### src/rtl/uart_rx_pkg.sv
// Shared types and constants for the UART receiver.
// Holds the FSM state encoding, the sample-point offsets around the bit
// midpoint, and the 2-of-3 vote used when UART_RX_MAJORITY_EN is defined.
package uart_rx_pkg;

  typedef enum logic [2:0] {
    IDLE,
    START,
    DATA,
    PARITY,
    STOP
  } rx_state_e;

  // Early sample sits this many edges before the bit midpoint.
  localparam logic [5:0] SMP_EARLY_OFS = 6'd1;
  // Late sample / commit point sits this many edges after the midpoint.
  localparam logic [5:0] SMP_LATE_OFS  = 6'd1;

  function automatic logic maj3(input logic a, input logic b, input logic c);
    return (a & b) | (a & c) | (b & c);
  endfunction

endpackage

### src/rtl/edge_bit_counter.sv
// Oversampling edge counter plus bit index for the UART receiver.
// edge_cnt runs 0..prescale-1 inside a bit; on wrap the bit index advances.
// Both clear on restart (new frame) and are held at zero while not running.
module edge_bit_counter #(
  parameter int BCW = 4
) (
  input  logic           gclk,
  input  logic           grst,
  input  logic           restart,
  input  logic           run,
  input  logic [5:0]     prescale,
  output logic [5:0]     edge_cnt,
  output logic [BCW-1:0] bit_cnt,
  output logic           last_edge
);

  assign last_edge = (edge_cnt == prescale - 6'd1);

  // Edge count within a bit, bit index within the frame.
  always_ff @(posedge gclk) begin
    if (grst || restart || !run) begin
      edge_cnt <= '0;
      bit_cnt  <= '0;
    end else if (last_edge) begin
      edge_cnt <= '0;
      bit_cnt  <= bit_cnt + BCW'(1);
    end else begin
      edge_cnt <= edge_cnt + 6'd1;
    end
  end

endmodule

### src/rtl/uart_rx.sv
// UART receiver: start/data/parity/stop framing with per-frame latched
// prescale and parity settings, one-cycle result pulses.
// Optional build macro UART_RX_MAJORITY_EN: each bit is the 2-of-3 vote of
// samples around the midpoint instead of the single midpoint sample.
module uart_rx
  import uart_rx_pkg::*;
#(
  parameter int data_width = 3
) (
  input  logic                       CLK,
  input  logic                       RST,
  input  logic                       RX_IN,
  input  logic                       PAR_EN,
  input  logic                       PAR_TYP,
  input  logic [5:0]                 Prescale,
  output logic [2**data_width-1:0]   P_DATA,
  output logic                       data_valid,
  output logic                       par_err,
  output logic                       stp_err
);

  localparam int NBITS = 2 ** data_width;
  // Bit index covers start + data + parity + stop.
  localparam int BCW   = $clog2(NBITS + 4);

  rx_state_e        state, next_state;
  logic [5:0]       presc_q;
  logic             par_en_q, par_typ_q;
  logic [5:0]       edge_cnt;
  logic [BCW-1:0]   bit_cnt;
  logic             last_edge;
  logic             start_frame;
  logic             active;
  logic [5:0]       mid_pt, commit_pt;
  logic             smp_mid, commit_bit, bit_val, par_bad;
  logic [NBITS-1:0] shreg;
  logic             dv_n, pe_n, se_n;

  assign active    = (state != IDLE);
  assign mid_pt    = {1'b0, presc_q[5:1]};
  assign commit_pt = mid_pt + SMP_LATE_OFS;

  edge_bit_counter #(.BCW(BCW)) u_cnt (
    .gclk      (CLK),
    .grst      (RST),
    .restart   (start_frame),
    .run       (active),
    .prescale  (presc_q),
    .edge_cnt  (edge_cnt),
    .bit_cnt   (bit_cnt),
    .last_edge (last_edge)
  );

`ifdef UART_RX_MAJORITY_EN
  logic [5:0] early_pt;
  logic       smp_early;
  assign early_pt = mid_pt - SMP_EARLY_OFS;

  // Capture the early vote sample one edge before the midpoint.
  always_ff @(posedge CLK) begin
    if (RST)                                smp_early <= 1'b0;
    else if (active && edge_cnt == early_pt) smp_early <= RX_IN;
  end

  // Third vote is the live line value at the commit edge.
  assign commit_bit = maj3(smp_early, smp_mid, RX_IN);
`else
  assign commit_bit = smp_mid;
`endif

  // FSM state register.
  always_ff @(posedge CLK) begin
    if (RST) state <= IDLE;
    else     state <= next_state;
  end

  // Next state, frame-start strobe and result pulses; all decisions at bit end.
  always_comb begin
    next_state  = state;
    start_frame = 1'b0;
    dv_n        = 1'b0;
    pe_n        = 1'b0;
    se_n        = 1'b0;
    unique case (state)
      IDLE: begin
        if (!RX_IN) begin
          next_state  = START;
          start_frame = 1'b1;
        end
      end
      START: begin
        // A start bit that reads high was a glitch.
        if (last_edge) next_state = bit_val ? IDLE : DATA;
      end
      DATA: begin
        if (last_edge && bit_cnt == BCW'(NBITS))
          next_state = par_en_q ? PARITY : STOP;
      end
      PARITY: begin
        if (last_edge) next_state = STOP;
      end
      STOP: begin
        if (last_edge) begin
          if (!bit_val)     se_n = 1'b1;
          else if (par_bad) pe_n = 1'b1;
          else              dv_n = 1'b1;
          // Line already low: next start bit begins right now.
          if (!RX_IN) begin
            next_state  = START;
            start_frame = 1'b1;
          end else begin
            next_state  = IDLE;
          end
        end
      end
      default: next_state = IDLE;
    endcase
  end

  // Config latch, sampler, deserializer, parity check and output registers.
  always_ff @(posedge CLK) begin
    if (RST) begin
      presc_q    <= '0;
      par_en_q   <= 1'b0;
      par_typ_q  <= 1'b0;
      smp_mid    <= 1'b0;
      bit_val    <= 1'b0;
      par_bad    <= 1'b0;
      shreg      <= '0;
      P_DATA     <= '0;
      data_valid <= 1'b0;
      par_err    <= 1'b0;
      stp_err    <= 1'b0;
    end else begin
      if (start_frame) begin
        presc_q   <= Prescale;
        par_en_q  <= PAR_EN;
        par_typ_q <= PAR_TYP;
        par_bad   <= 1'b0;
      end
      if (active && edge_cnt == mid_pt) smp_mid <= RX_IN;
      if (active && edge_cnt == commit_pt) begin
        bit_val <= commit_bit;
        if (state == DATA)   shreg   <= {commit_bit, shreg[NBITS-1:1]};
        if (state == PARITY) par_bad <= (commit_bit != ((^shreg) ^ par_typ_q));
      end
      if (dv_n) P_DATA <= shreg;
      data_valid <= dv_n;
      par_err    <= pe_n;
      stp_err    <= se_n;
    end
  end

endmodule
### config.mk
export PLATFORM = ihp-sg13g2
export DESIGN_NAME = uart_rx
export DESIGN_NICKNAME = d
export VERILOG_FILES = /design/src/rtl/uart_rx_pkg.sv /design/src/rtl/edge_bit_counter.sv /design/src/rtl/uart_rx.sv
export SDC_FILE = /design/constraint.sdc
export NUM_CORES = 1
export LEC_CHECK = 0
export ABC_AREA = 0
export BUFFER_PORTS_ARGS = -buffer_cell sg13g2_buf_2
export CORE_MARGIN = 20
export CORE_UTILIZATION = 61
export CTS_BUF_LIST = sg13g2_buf_4
export DETAILED_ROUTE_END_ITERATION = 6
export PLACE_DENSITY = 0.83
export SYNTH_ARGS = -nofsm -noshare
export SYNTH_HDL_FRONTEND = slang
export SYNTH_SLANG_ARGS = --single-unit
export TNS_END_PERCENT = 20
### constraint.sdc
create_clock -name CLK -period 1.87 [get_ports CLK]
set_input_delay 0.374 -clock CLK [delete_from_list [all_inputs] [get_ports CLK]]
set_output_delay 0.374 -clock CLK [all_outputs]
set_load 0.01 [all_outputs]
### ihp-sg13g2_excerpts/config.mk
# From ihp-sg13g2/config.mk (excerpt)
# A value set with ?= is a default, which the design's own settings replace.
export DONT_USE_CELLS += \
sg13g2_lgcp_1 \
sg13g2_sighold \
sg13g2_slgcp_1 \
sg13g2_dfrbp_2
export IO_PLACER_V ?= Metal2
export IO_PLACER_H ?= Metal3
export CORE_MARGIN ?= 17.5
export PLACE_DENSITY ?= 0.65
export MIN_ROUTING_LAYER    ?= Metal2
export MAX_ROUTING_LAYER    ?= Metal5
### ihp-sg13g2_excerpts/tech.lef
# From ihp-sg13g2/lef/sg13g2_tech.lef (excerpt)
LAYER Metal1
  TYPE ROUTING ;
  DIRECTION HORIZONTAL ;
  PITCH 0.42 ;
  WIDTH 0.16 ;
END Metal1
LAYER Metal2
  TYPE ROUTING ;
  DIRECTION VERTICAL ;
  PITCH 0.48 ;
  WIDTH 0.20 ;
END Metal2
LAYER Metal3
  TYPE ROUTING ;
  DIRECTION HORIZONTAL ;
  PITCH 0.42 ;
  WIDTH 0.20 ;
END Metal3
LAYER Metal4
  TYPE ROUTING ;
  DIRECTION VERTICAL ;
  PITCH 0.48 ;
  WIDTH 0.20 ;
END Metal4
LAYER Metal5
  TYPE ROUTING ;
  DIRECTION HORIZONTAL ;
  PITCH 0.42 ;
  WIDTH 0.20 ;
END Metal5
# From ihp-sg13g2/lef/sg13g2_stdcell.lef (excerpt)
SITE CoreSite
  CLASS CORE ;
  SIZE 0.48 BY 3.78 ;
END CoreSite
### ihp-sg13g2_excerpts/setRC.tcl
# From ihp-sg13g2/setRC.tcl (excerpt)
# Resistance in kohm and capacitance in pF, per um of wire. Final timing uses extracted values instead.
set_layer_rc -layer Metal2 -resistance 2.53519E-03 -capacitance 1.69121E-04
set_layer_rc -layer Metal3 -resistance 1.54329E-03 -capacitance 1.82832E-04
set_layer_rc -layer Metal4 -resistance 6.31424E-04 -capacitance 1.66454E-04
set_layer_rc -layer Metal5 -resistance 6.84051E-04 -capacitance 8.57431E-05
set_wire_rc -signal -resistance 2.07259E-03 -capacitance 1.73072E-04
set_wire_rc -clock -resistance 2.48603E-03 -capacitance 1.44812E-04
### ihp-sg13g2_excerpts/cells.lib
/* An excerpt, not the whole library; the values are those that the flow read. Cells: for some kinds
   of gate, the type with the most total area after synthesis (run 1). It also covers part of the
   worst setup path after synthesis (run 1). Some of that path's arcs have their delay table, with
   only the index points near the path's slews and loads. Where several tables fit an arc's edges,
   the slowest sets its delay; tables that set no delay on this path are left out. Everything else
   is left out. */
/* ihp-sg13g2/lib/sg13g2_stdcell_typ_1p20V_25C.lib */
library (sg13g2_stdcell_typ_1p20V_25C) {
  delay_model : table_lookup;
  capacitive_load_unit (1,pf);
  leakage_power_unit : "1pW";
  time_unit : "1ns";
  voltage_unit : "1V";
  input_threshold_pct_fall : 50;
  input_threshold_pct_rise : 50;
  nom_temperature : 25;
  nom_voltage : 1.2;
  output_threshold_pct_fall : 50;
  output_threshold_pct_rise : 50;
  slew_lower_threshold_pct_fall : 20;
  slew_lower_threshold_pct_rise : 20;
  slew_upper_threshold_pct_fall : 80;
  slew_upper_threshold_pct_rise : 80;
  operating_conditions (sg13g2_stdcell_typ_1p20V_25C) {
    process : 1;
    temperature : 25;
    voltage : 1.2;
  }
  lu_table_template (TIMING_DELAY_7x7ds1) {
    variable_1 : input_net_transition;
    variable_2 : total_output_net_capacitance;
  }
  cell (sg13g2_a21oi_2) {
    area : 14.5152;
    pin (Y) {
      direction : "output";
      function : "!((A1*A2)+B1)";
      timing () {
        related_pin : "A1";
        timing_sense : negative_unate;
        timing_type : combinational;
        cell_fall (TIMING_DELAY_7x7ds1) {
          index_1 ("0.0186, 0.0966");
          index_2 ("0.001, 0.0468");
          values ( \
            "0.0360945, 0.133629", \
            "0.0637239, 0.17566" \
          );
        }
      }
    }
    pin (A1) {
      direction : "input";
      capacitance : 0.00581304;
    }
    pin (A2) {
      direction : "input";
      capacitance : 0.00608028;
    }
    pin (B1) {
      direction : "input";
      capacitance : 0.00564011;
    }
  }
  cell (sg13g2_a221oi_1) {
    area : 14.5152;
    pin (Y) {
      direction : "output";
      function : "!((A1*A2)+(B1*B2)+C1)";
      timing () {
        related_pin : "C1";
        timing_sense : negative_unate;
        timing_type : combinational;
        when : "(!A1 * !A2 * B1 * !B2)";
        cell_fall (TIMING_DELAY_7x7ds1) {
          index_1 ("0.0186, 0.0966");
          index_2 ("0.001, 0.0234");
          values ( \
            "0.0251661, 0.0766591", \
            "0.0502462, 0.123242" \
          );
        }
      }
    }
    pin (A1) {
      direction : "input";
      capacitance : 0.00296655;
    }
    pin (A2) {
      direction : "input";
      capacitance : 0.00300247;
    }
    pin (B1) {
      direction : "input";
      capacitance : 0.00292453;
    }
    pin (B2) {
      direction : "input";
      capacitance : 0.00302059;
    }
    pin (C1) {
      direction : "input";
      capacitance : 0.0028559;
    }
  }
  cell (sg13g2_buf_16) {
    area : 45.36;
    pin (X) {
      direction : "output";
      function : "A";
      timing () {
        related_pin : "A";
        timing_sense : positive_unate;
        timing_type : combinational;
        cell_fall (TIMING_DELAY_7x7ds1) {
          index_1 ("0.0186, 0.0966");
          index_2 ("0.001, 0.3744");
          values ( \
            "0.0631229, 0.12956", \
            "0.100157, 0.167888" \
          );
        }
      }
    }
    pin (A) {
      direction : "input";
      capacitance : 0.0170499;
    }
  }
  cell (sg13g2_dfrbpq_1) {
    area : 48.9888;
    cell_leakage_power : 510.516;
    pin (Q) {
      direction : "output";
      function : "IQ";
      timing () {
        related_pin : "CLK";
        timing_sense : non_unate;
        timing_type : rising_edge;
        cell_fall (TIMING_DELAY_7x7ds1) {
          index_1 ("0.0186, 0.0966, 0.174");
          index_2 ("0.001, 0.0234");
          values ( \
            "0.154285, 0.209118", \
            "0.191894, 0.246853", \
            "0.217177, 0.272107" \
          );
        }
      }
    }
    pin (CLK) {
      direction : "input";
      capacitance : 0.00276968;
    }
    pin (D) {
      direction : "input";
      capacitance : 0.00141962;
    }
    pin (RESET_B) {
      direction : "input";
      capacitance : 0.00508666;
    }
    ff (IQ,IQN) {
      clear : "RESET_B'";
      clocked_on : "CLK";
      next_state : "D";
    }
  }
  cell (sg13g2_mux2_1) {
    area : 18.144;
    cell_leakage_power : 246.339;
    pin (X) {
      direction : "output";
      function : "(!S*A0)+(S*A1)";
    }
    pin (A0) {
      direction : "input";
      capacitance : 0.00278055;
    }
    pin (A1) {
      direction : "input";
      capacitance : 0.00288461;
    }
    pin (S) {
      direction : "input";
      capacitance : 0.00505031;
    }
  }
  cell (sg13g2_nand2b_1) {
    area : 9.072;
    pin (Y) {
      direction : "output";
      function : "!(!A_N*B)";
      timing () {
        related_pin : "A_N";
        timing_sense : positive_unate;
        timing_type : combinational;
        cell_rise (TIMING_DELAY_7x7ds1) {
          index_1 ("0.0186, 0.0966");
          index_2 ("0.001, 0.0234");
          values ( \
            "0.0520899, 0.117563", \
            "0.0854411, 0.151485" \
          );
        }
      }
    }
    pin (A_N) {
      direction : "input";
      capacitance : 0.00224218;
    }
    pin (B) {
      direction : "input";
      capacitance : 0.00302537;
    }
  }
  cell (sg13g2_nor4_2) {
    area : 21.7728;
    pin (Y) {
      direction : "output";
      function : "!(A+B+C+D)";
      timing () {
        related_pin : "A";
        timing_sense : negative_unate;
        timing_type : combinational;
        cell_rise (TIMING_DELAY_7x7ds1) {
          index_1 ("0.0186, 0.0966");
          index_2 ("0.001, 0.0468");
          values ( \
            "0.111204, 0.386114", \
            "0.13666, 0.41212" \
          );
        }
      }
    }
    pin (A) {
      direction : "input";
      capacitance : 0.00575888;
    }
    pin (B) {
      direction : "input";
      capacitance : 0.00571716;
    }
    pin (C) {
      direction : "input";
      capacitance : 0.00567206;
    }
    pin (D) {
      direction : "input";
      capacitance : 0.00553397;
    }
  }
  cell (sg13g2_or4_1) {
    area : 14.5152;
    pin (X) {
      direction : "output";
      function : "(A+B+C+D)";
      timing () {
        related_pin : "B";
        timing_sense : positive_unate;
        timing_type : combinational;
        cell_fall (TIMING_DELAY_7x7ds1) {
          index_1 ("0.0186, 0.0966");
          index_2 ("0.001, 0.0234");
          values ( \
            "0.181325, 0.268258", \
            "0.207851, 0.294941" \
          );
        }
      }
    }
    pin (A) {
      direction : "input";
      capacitance : 0.00258785;
    }
    pin (B) {
      direction : "input";
      capacitance : 0.00249715;
    }
    pin (C) {
      direction : "input";
      capacitance : 0.00246439;
    }
    pin (D) {
      direction : "input";
      capacitance : 0.00238229;
    }
  }
  cell (sg13g2_xnor2_1) {
    area : 14.5152;
    cell_leakage_power : 194.767;
    pin (Y) {
      direction : "output";
      function : "!(A^B)";
    }
    pin (A) {
      direction : "input";
      capacitance : 0.00562179;
    }
    pin (B) {
      direction : "input";
      capacitance : 0.00508831;
    }
  }
}
Word level (Yosys, flattened, before mapping)
Cells that the tools add are included.
{ "classes": {"eq_ne": 14, "addsub": 4, "n_bitwise": 4, "reduce_logical": 14, "mux": 21} }
{ "op_table": {"columns": ["cell", "n"], "rows": [
  ["2-to-1 mux 3 bit", 6],
  ["one-hot mux 3 bit (5 select lines)", 1],
  ["== test 6 bit", 2],
  ["2-to-1 mux 1 bit", 12],
  ["inequality test 2 bit (second input constant)", 5],
  ["parity 8 bit", 1],
  ["adder 5 x 1 -> 6 bit (second input constant)", 1],
  ["adder 6 x 1 -> 6 bit (second input constant)", 1],
  ["== test 3 x 2 -> 1 bit (second input constant)", 2],
  ["== test 6 x 5 -> 1 bit", 1],
  ["subtractor 6 x 1 -> 6 bit (second input constant)", 1],
  ["AND reduction 5 bit", 1],
  ["adder 4 x 1 -> 4 bit (second input constant)", 1],
  ["== test 4 bit (second input constant)", 1],
  ["OR reduction 4 bit", 1],
  ["== test 3 x 1 -> 1 bit (second input constant)", 1],
  ["== test 3 bit (second input constant)", 1],
  ["logical AND 1 bit", 3],
  ["logical NOT 3 bit", 1],
  ["NOT 1 bit", 3],
  ["nonzero test 3 bit", 1],
  ["OR reduction 3 bit", 1],
  ["logical OR 1 bit", 2],
  ["2-to-1 mux 2 bit", 1],
  ["other kinds (6)", 6]
]} }
{ "word_totals": {"output_inout_bits": 11, "elab_cells": 71, "inputBits": 11, "register_bits": 43} }

Longest topological paths before layout
Gate-level depths: netlist (run 1).
{ "depth": {"word_depth": 7, "depth_mapped": 9, "depth_no_buf": 6} }

Hierarchy
A second synthesis (run 1) with hierarchy kept.
{ "hier_totals": {"cells_unflattened": 274, "area_unflattened_um2": 4416.1} }
{ "modules_own_cells": {"columns": ["module", "n_inst", "area_per_inst_um2", "cells_per_inst"], "rows": [
  ["uart_rx", 1, 3178.8, 193],
  ["edge_bit_counter", 1, 1237.4, 81]
]} }

Least setup slack after synthesis (run 1)
No wires, ideal clock.
{ "synth_timing": {"kind": "register -> register", "from": "register presc_q[1]", "to": "register P_DATA[1]", "t_arrival_ps": 1274, "stages_incl_launch_ff": 10, "path_slack_ps": 466, "required_time_ps": 1741, "cell_sequence": "dfrbpq_1 -> buf_16 -> or4_1 -> nor4_2 -> a221oi_1 -> buf_4 -> nor4_2 -> buf_8 -> nand2b_1 -> a21oi_2"} }
{ "synth_between": {"elab_chain_len": 4} }
{ "synth_rtl": {"columns": ["element", "line", "text"], "rows": [
  ["from (decl)", "uart_rx.sv:27", "logic [5:0] presc_q;"],
  ["from (signal assigned)", "uart_rx.sv:136", "presc_q <= Prescale;"],
  ["subtractor 6 x 1 -> 6 bit", "edge_bit_counter.sv:17", "assign last_edge = (edge_cnt == prescale - 6'd1);"],
  ["== test 6 bit", "edge_bit_counter.sv:17", null],
  ["2-to-1 mux 1 bit", "uart_rx.sv:103", "if (last_edge) begin"],
  ["2-to-1 mux 1 bit", "uart_rx.sv:84", "unique case (state)"],
  ["to (signal assigned)", "uart_rx.sv:147", "if (dv_n) P_DATA <= shreg;"],
  ["to (decl)", "uart_rx.sv:16", "output logic [2**data_width-1:0] P_DATA,"]
]} }
No other way between the ends.
A chain may end at the register's enable or synchronous reset.

Final worst setup path (run 1)
{ "layout_timing": {"from": "register presc_q[2]", "to": "register par_typ_q"} }
{ "layout_between": {"elab_chain_len": 4} }
{ "layout_rtl": {"columns": ["element", "line", "text"], "rows": [
  ["subtractor 6 x 1 -> 6 bit", "edge_bit_counter.sv:17", null],
  ["== test 6 bit", "edge_bit_counter.sv:17", null],
  ["2-to-1 mux 1 bit", "uart_rx.sv:103", null],
  ["one-hot mux 1 bit (2 select lines)", "uart_rx.sv:84", null],
  ["to (signal assigned)", "uart_rx.sv:125", "par_typ_q <= 1'b0;"],
  ["to (signal assigned)", "uart_rx.sv:138", "par_typ_q <= PAR_TYP;"],
  ["to (decl)", "uart_rx.sv:28", "logic par_en_q, par_typ_q;"]
]} }
No other way between the ends.

Cells and area after synthesis (run 1), for the excerpt's cell types
{ "synth_cell_usage": {"columns": ["cell", "n", "total_area_um2"], "rows": [
  ["dfrbpq_1", 43, 2106.5],
  ["mux2_1", 13, 235.9],
  ["xnor2_1", 15, 217.7],
  ["a21oi_2", 9, 130.6],
  ["nand2b_1", 12, 108.9],
  ["nor4_2", 4, 87.1],
  ["or4_1", 4, 58.1],
  ["buf_16", 1, 45.4],
  ["a221oi_1", 3, 43.5],
  ["other types (25)", 163, 1545.8],
  ["all cells", 267, 4579.5]
]} }

Cell delays on the worst setup path before layout (run 1)
No wires, ideal clock.
{ "synth_launch": {"kind": "register -> register", "launch_clk_at_ns": 0.0000} }
{ "synth_arcs": {"columns": ["cell", "arc", "edge_in_out", "input_slew_ns", "load_pF", "cell_delay_ns"], "rows": [
  ["dfrbpq_1", "CLK -> Q", "rise -> fall", 0.0000, 0.0168, 0.1839],
  ["buf_16", "A -> X", "fall -> fall", 0.0597, 0.0361, 0.0890],
  ["or4_1", "B -> X", "fall -> fall", 0.0241, 0.0056, 0.2012],
  ["nor4_2", "C -> Y", "fall -> rise", 0.0506, 0.0029, 0.1129],
  ["a221oi_1", "C1 -> Y", "rise -> fall", 0.0938, 0.0036, 0.0575],
  ["buf_4", "A -> X", "fall -> fall", 0.0724, 0.0224, 0.1032],
  ["nor4_2", "A -> Y", "fall -> rise", 0.0336, 0.0223, 0.2442],
  ["buf_8", "A -> X", "rise -> rise", 0.2526, 0.0522, 0.1578],
  ["nand2b_1", "A_N -> Y", "rise -> rise", 0.0486, 0.0058, 0.0789],
  ["a21oi_2", "A1 -> Y", "rise -> fall", 0.0434, 0.0014, 0.0458]
]} }
{ "synth_capture": {"t_arrival_ns": 1.2744, "required_time_ns": 1.7408, "path_slack_ns": 0.4664} }

==> flow_summary.ini, run 1 <==
[clocking]
cts_setup_buffers = 0
cts_buffer_depth = 2
clock_latency_ps = 230
clkSlewWorstSetupHoldPaths_ps = 50
numCtsBuffers = 9
clockRootBuffer = buf_4
cts_tree = built
hold_buffers = 0
cts.sinks = 43
cts_repair_resize_count = 0
cts_max_level = 3

[critical_path]
worstPathCellList = nor4_2 -> xnor2_1 -> a221oi_1 -> or4_1 -> buf_1 -> nand3_1 -> a21oi_1
worst-setup-path-type = reg2reg
cp_data_required_time_ps = 1970
crit_path_end_kind = flip-flop
max_stage_delay_ps = 370
crit_path_start_kind = flip-flop
critPathSlowestCell = a221oi_1
crit_fanout = 8
crit_arrival_ps = 1760

[yosys]
netlist_area_sq_mm = 0.00458
avgSynthCellArea_sq_um = 17.2
yosys_warnings = 1
synth_seq_area_share_pct = 46.0
synth_top_area_share_pct = 46.0
synth-main-ff-cell = dfrbpq_1
post_synth_num_cell_types = 34
synthCells = 267
synthTopCellsByCount = 43 x dfrbpq_1, 19 x o21ai_1, 18 x nor2_1
synth.most_common_cell = dfrbpq_1
ys_ff_latch = 43
synth.area.top_cells = dfrbpq_1 46%, mux2_1 5.2%, xnor2_1 4.8%
synth_top_cell_by_area = dfrbpq_1

[grt]
antenna_found_initial = 0
grt_usage_pct = 6.81
metal3_usage_pct = 9.31
grtUsagemetal2_pct = 19.2
grt_pass1_vias = 1969
grtUsagemetal4_pct = 0
grt_overflow = 0
grt_max_degree = 9
grt.busiest_layer = Metal2
grt_pass1_wl_mm = 12.1

[outcome]
status = complete, no violations

[sta]
drv_fanout = 0
setup_viol = 0
clock_skew_ps = 5.16
fmax_ghz = 0.601
slew_headroom_pct = 83.0
fin_crit_sh_pct = 89.0
rsz0062_at_grt = no
fin_setup_tns_ps = 0
finalHoldViolCount = 0
min_period_ps = 1660
tightest_slew_ps = 425
hold_slack_ps = 310
finalMaxSlewViolations = 0

[drt]
drc = 0
drt_iter0_drc = 116
firstDrtPassIters = 4
wl_per_cell_um = 21.3
wirelength_mm = 7.38
antenna_left = 0
viasPerCell = 5.67
vias = 1966

[power_and_ir_drop]
powerDensity_mw_per_mm2 = 354
p_total_w = 0.00184
p_leak_nw = 147
ir_drop_mv = 2.25

[place]
gp_congestion = 0.506
port_buffers = 21
post-dp-hpwl_mm = 5.65
dp.cells = 333

[floorplanning]
start_util_pct = 63.7
die_area_sq_mm = 0.0160
taps = 0
die_h_um = 127
fp.dieW_um = 127
core_area_sq_mm = 0.00719
row_count = 22
ioPinCount = 22

[layout]
drive_above_1_share_pct = 15.9
n_fill_cell = 341
n_antenna_cell = 0
fin_cells = 347
fin_nets = 355
syn_to_final_growth_pct = 13.8
final_util_pct = 72.6

[hold_path]
min_path_type = reg2reg

[flow_run]
maxCapViolCount = 0
worst max-delay path: cells and delay by family, from the launching register on:
family | cells | cell delay [ps]
xor gates and xnor gates | 1 | 100
DFF | 1 | 250
and+or+nand+nor | 3 | 530
buffers and inverters | 1 | 180
AOI/OAI and AO/OA | 2 | 480
stage by stage:
stage	cell area, sq um	worst slack, ps
finish	5210	206
global route	5210	18.0
CTS	5210	188
detailed placement	5050	241
global placement	5050	276
floorplan	4880	466
routing by layer:
metal	part of all wire [%]	routed length (um)
Metal2	56	4160
Metal4	1.8	131
Metal3	42	3090
Metal5	0	0
report_power, final:
part / internal [W] / switching [W]
combinational: 0.0000600 / 0.0000986
sequential: 0.00127 / 0.0000186
clock: 0.000185 / 0.000213
total: 0.00151 / 0.000330
registers in the layout, summed over array words and instances (netlist names):
name	count
par_en_q	1
stp_err	1
bit_val	1
par_err	1
commit_bit	1
par_bad	1
data_valid	1
u_cnt.edge_cnt	6
shreg	8
par_typ_q	1
u_cnt.bit_cnt	4
presc_q	6
state	3
P_DATA	8
final timing paths:
check / start / end / slack [ps] / cells past startpoint
worst max-delay path: presc_q[2] / par_typ_q / 210 / 7
worst min-delay path: P_DATA[5] / P_DATA[5] / 310 / 2
worst max register to register: presc_q[2] / par_typ_q / 210 / 7
worst min register to register: P_DATA[5] / P_DATA[5] / 310 / 2
layout by cell type (no fill, tap or decap), drive strengths merged:
cell type  netlist  routed
a21oi           25      25
a221oi           3       3
a22oi            1       1
and2             4       4
and4             1       1
buf             14      47
dfrbpq          43      43
inv              7      12
mux2            13      13
nand2           21      21
nand2b          12      12
nand3           12      12
nand3b           3       3
nand4            6       6
nor2            18      18
nor2b           15      15
nor3             3       3
nor4            11      11
o21ai           19      19
or2              1       1
or3              5       5
or4              4       4
tiehi            1      43
xnor2           15      15
xor2            10      10
cell type report:
type | instances | area, sq um | area share [%]
clock buffer | 9 | 131 | 2.51
clock inverter | 5 | 27.2 | 0.522
inverter | 7 | 38.1 | 0.731
multi-input combinational | 202 | 2250 | 43.2
sequential | 43 | 2110 | 40.4
tie | 43 | 312 | 5.99
timing repair buffer | 38 | 347 | 6.65
cell families (layout without fill, tap and decap cells):
kind of cell | after synthesis | after routing | synth area share, %
and+or+nand+nor | 116 | 116 | 25.1
AOI/OAI and AO/OA | 48 | 48 | 11.0
DFF | 43 | 43 | 46.0
xor gates and xnor gates | 25 | 25 | 7.92
buffers and inverters | 21 | 59 | 4.68
muxes | 13 | 13 | 5.15
other | 1 | 43 | 0.158
No activity file was read; power rests on OpenSTA's default activity.
==> inputs of run 2 (changes only) <==
CORE_ASPECT_RATIO = 2   (was not set)
CORE_UTILIZATION = 40   (was 61)
PLACE_DENSITY = not set   (was 0.83)
==> run 2 against run 1 <==
Compared with the run above: first-iteration DRC count increased by 25%; worst setup slack got worse by 77 ps; final cell count up 1.7%; critical path type unchanged; largest power group unchanged; highest routed layer unchanged.
==> flow_summary.ini, run 2 (synthesized netlist as in run 1, its figures left out) <==
[outcome]
status = complete, no violations

[critical_path]
worstPathCellList = buf_1 -> nor4_2 -> xnor2_1 -> a221oi_1 -> buf_8 -> nor4_2 -> buf_4 -> nand2_2 -> a21oi_2
worstSetupStartpoint = presc_q[3]
crit_top_cell = nor4_2
cp_num_cells = 9
crit_path_start_kind = flip-flop
r2r_start = presc_q[3]
worst-path-buf-inv = 3
max_stage_delay_ps = 380
crit_end = P_DATA[3]
r2r_cells = 9
timing.rr.end = P_DATA[3]
critPathSlowestCell = nor4_2
path_delay_family = simple AND/OR/NAND/NOR gates
worst-setup-path-type = reg2reg
crit_path_end_kind = flip-flop
reg2reg_slack_ps = 130
crit_fanout = 6
crit_arrival_ps = 1850
cp_data_required_time_ps = 1980

[sta]
fin_crit_sh_pct = 93.1
finalMaxSlewViolations = 0
setup_viol = 0
fmax_ghz = 0.574
rsz0062_at_grt = no
finalHoldViolCount = 0
drv_fanout = 0
hold_slack_ps = 308
min_period_ps = 1740
fin_setup_tns_ps = 0
clock_skew_ps = 4.09
tightest_slew_ps = 435
slew_headroom_pct = 82.6

[drt]
viasPerCell = 5.78
firstDrtPassIters = 4
vias = 2039
wirelength_mm = 8.21
drc = 0
drt_iter0_drc = 145
antenna_left = 0
wl_per_cell_um = 23.3

[layout]
n_fill_cell = 672
fin_nets = 361
drive_above_1_share_pct = 16.1
n_antenna_cell = 0
mostFrequentLayoutCells = 43 x dfrbpq_1, 43 x tiehi, 21 x buf_2
reg.largest.list = P_DATA: 8 flops, shreg: 8 flops
syn_to_final_growth_pct = 15.1

[power_and_ir_drop]
p_leak_nw = 382
powerDensity_mw_per_mm2 = 355
combPwrFrac_pct = 9.7
ir_drop_mv = 6.09
power.internal_w = 0.00153
seq_power_share_pct = 68.8
switching_share_pct = 18.3
power.clock.fraction_pct = 21.5
power_switching_w = 0.000342

[hold_path]
min_path_type = reg2reg

[flow_run]
maxCapViolCount = 0

[place]
post-dp-hpwl_mm = 6.48
port_buffers = 21
gp_congestion = 0.480

[clocking]
clockRootBuffer = buf_4
clock_latency_ps = 240
cts_max_level = 3
numCtsBuffers = 9
cts_buffer_depth = 2
clkSlewWorstSetupHoldPaths_ps = 50
cts.sinks = 43
hold_buffers = 0
cts_tree = built

[floorplanning]
fp.dieW_um = 116
die_h_um = 191
die_area_sq_mm = 0.0221
start_util_pct = 41.2
core_area_sq_mm = 0.0111
ioPinCount = 22
taps = 0
row_count = 39

[grt]
grt_pass1_wl_mm = 12.9
grtUsagemetal2_pct = 17.0
grt_pass1_vias = 1972
metal3_usage_pct = 5.83
antenna_found_initial = 0
grt_max_degree = 9
grtUsagemetal4_pct = 0.614
grt.busiest_layer = Metal2
grt_overflow = 0
grt_usage_pct = 5.42
==> run 2: changes by cell type in the layout (fill, tap and decap cells not counted) <==
cell / delta
buf_1: +4
buf_4: +2
==> run 2: worst min-delay path by stage <==
stage           startpoint         end  slack [ps]  depth (start not counted)
2_1_floorplan      par_bad     par_err         270                          2
3_3_place_gp     P_DATA[2]   P_DATA[2]         290                          2
3_5_place_dp     P_DATA[6]   P_DATA[6]         300                          2
4_1_cts        Prescale[5]  presc_q[5]         300                          3
5_1_grt        Prescale[5]  presc_q[5]         290                          3
6_report         P_DATA[6]   P_DATA[6]         310                          2
==> run 2: tightest hold or removal path: stages, from the launching register on <==
cell	delay, ps
dfrbpq_1	180
nand2b_1	50
a21oi_2	50
==> run 2: layer usage <==
layer | wire length [um] | up-vias
Metal1 | - | 1096
Metal2 | 5230 | 887
Metal3 | 2460 | 56
Metal4 | 514 | 0
Metal5 | 0 | -
==> run 2: cell type report <==
type / instances / area (sq um) / area share, %
Multi-Input combinational cell: 202 / 2250 / 42.7
Sequential cell: 43 / 2110 / 40.0
Timing Repair Buffer: 44 / 405 / 7.68
Tie cell: 43 / 312 / 5.92
Clock buffer: 9 / 131 / 2.48
Inverter: 7 / 38.1 / 0.723
Clock inverter: 5 / 27.2 / 0.516
==> run 2: what timing repair did <==
action	in CTS	in global routing
resized for setup	0	0
setup endpoints to repair	1	8
setup buffers	2	1
pin swaps	1	1
==> run 2: power by group through the flow <==
stage                     Clock, W  Sequential, W  Combinational, W
after global routing      0.000455        0.00129          0.000203
after global placement           0        0.00130          0.000163
final                     0.000401        0.00129          0.000182
after detailed placement         0        0.00130          0.000165
after CTS                 0.000416        0.00129          0.000179
after floorplan                  0        0.00130          0.000135
==> run 2: metrics by stage <==
| step | std cells | area [sq um] | utilization, % | total power, W | worst slack [ps] |
|---|---|---|---|---|---|
| detailed placement | 336 | 5070 | 45.6 | 0.00147 | 16.9 |
| floorplan | 309 | 4880 | - | 0.00143 | 466 |
| global route | 353 | 5270 | 47.4 | 0.00194 | 12.1 |
| CTS | 352 | 5260 | 47.3 | 0.00188 | 69.2 |
| global placement | 336 | 5070 | 45.6 | 0.00147 | 71.8 |
| finish | 353 | 5270 | 47.4 | 0.00187 | 129 |
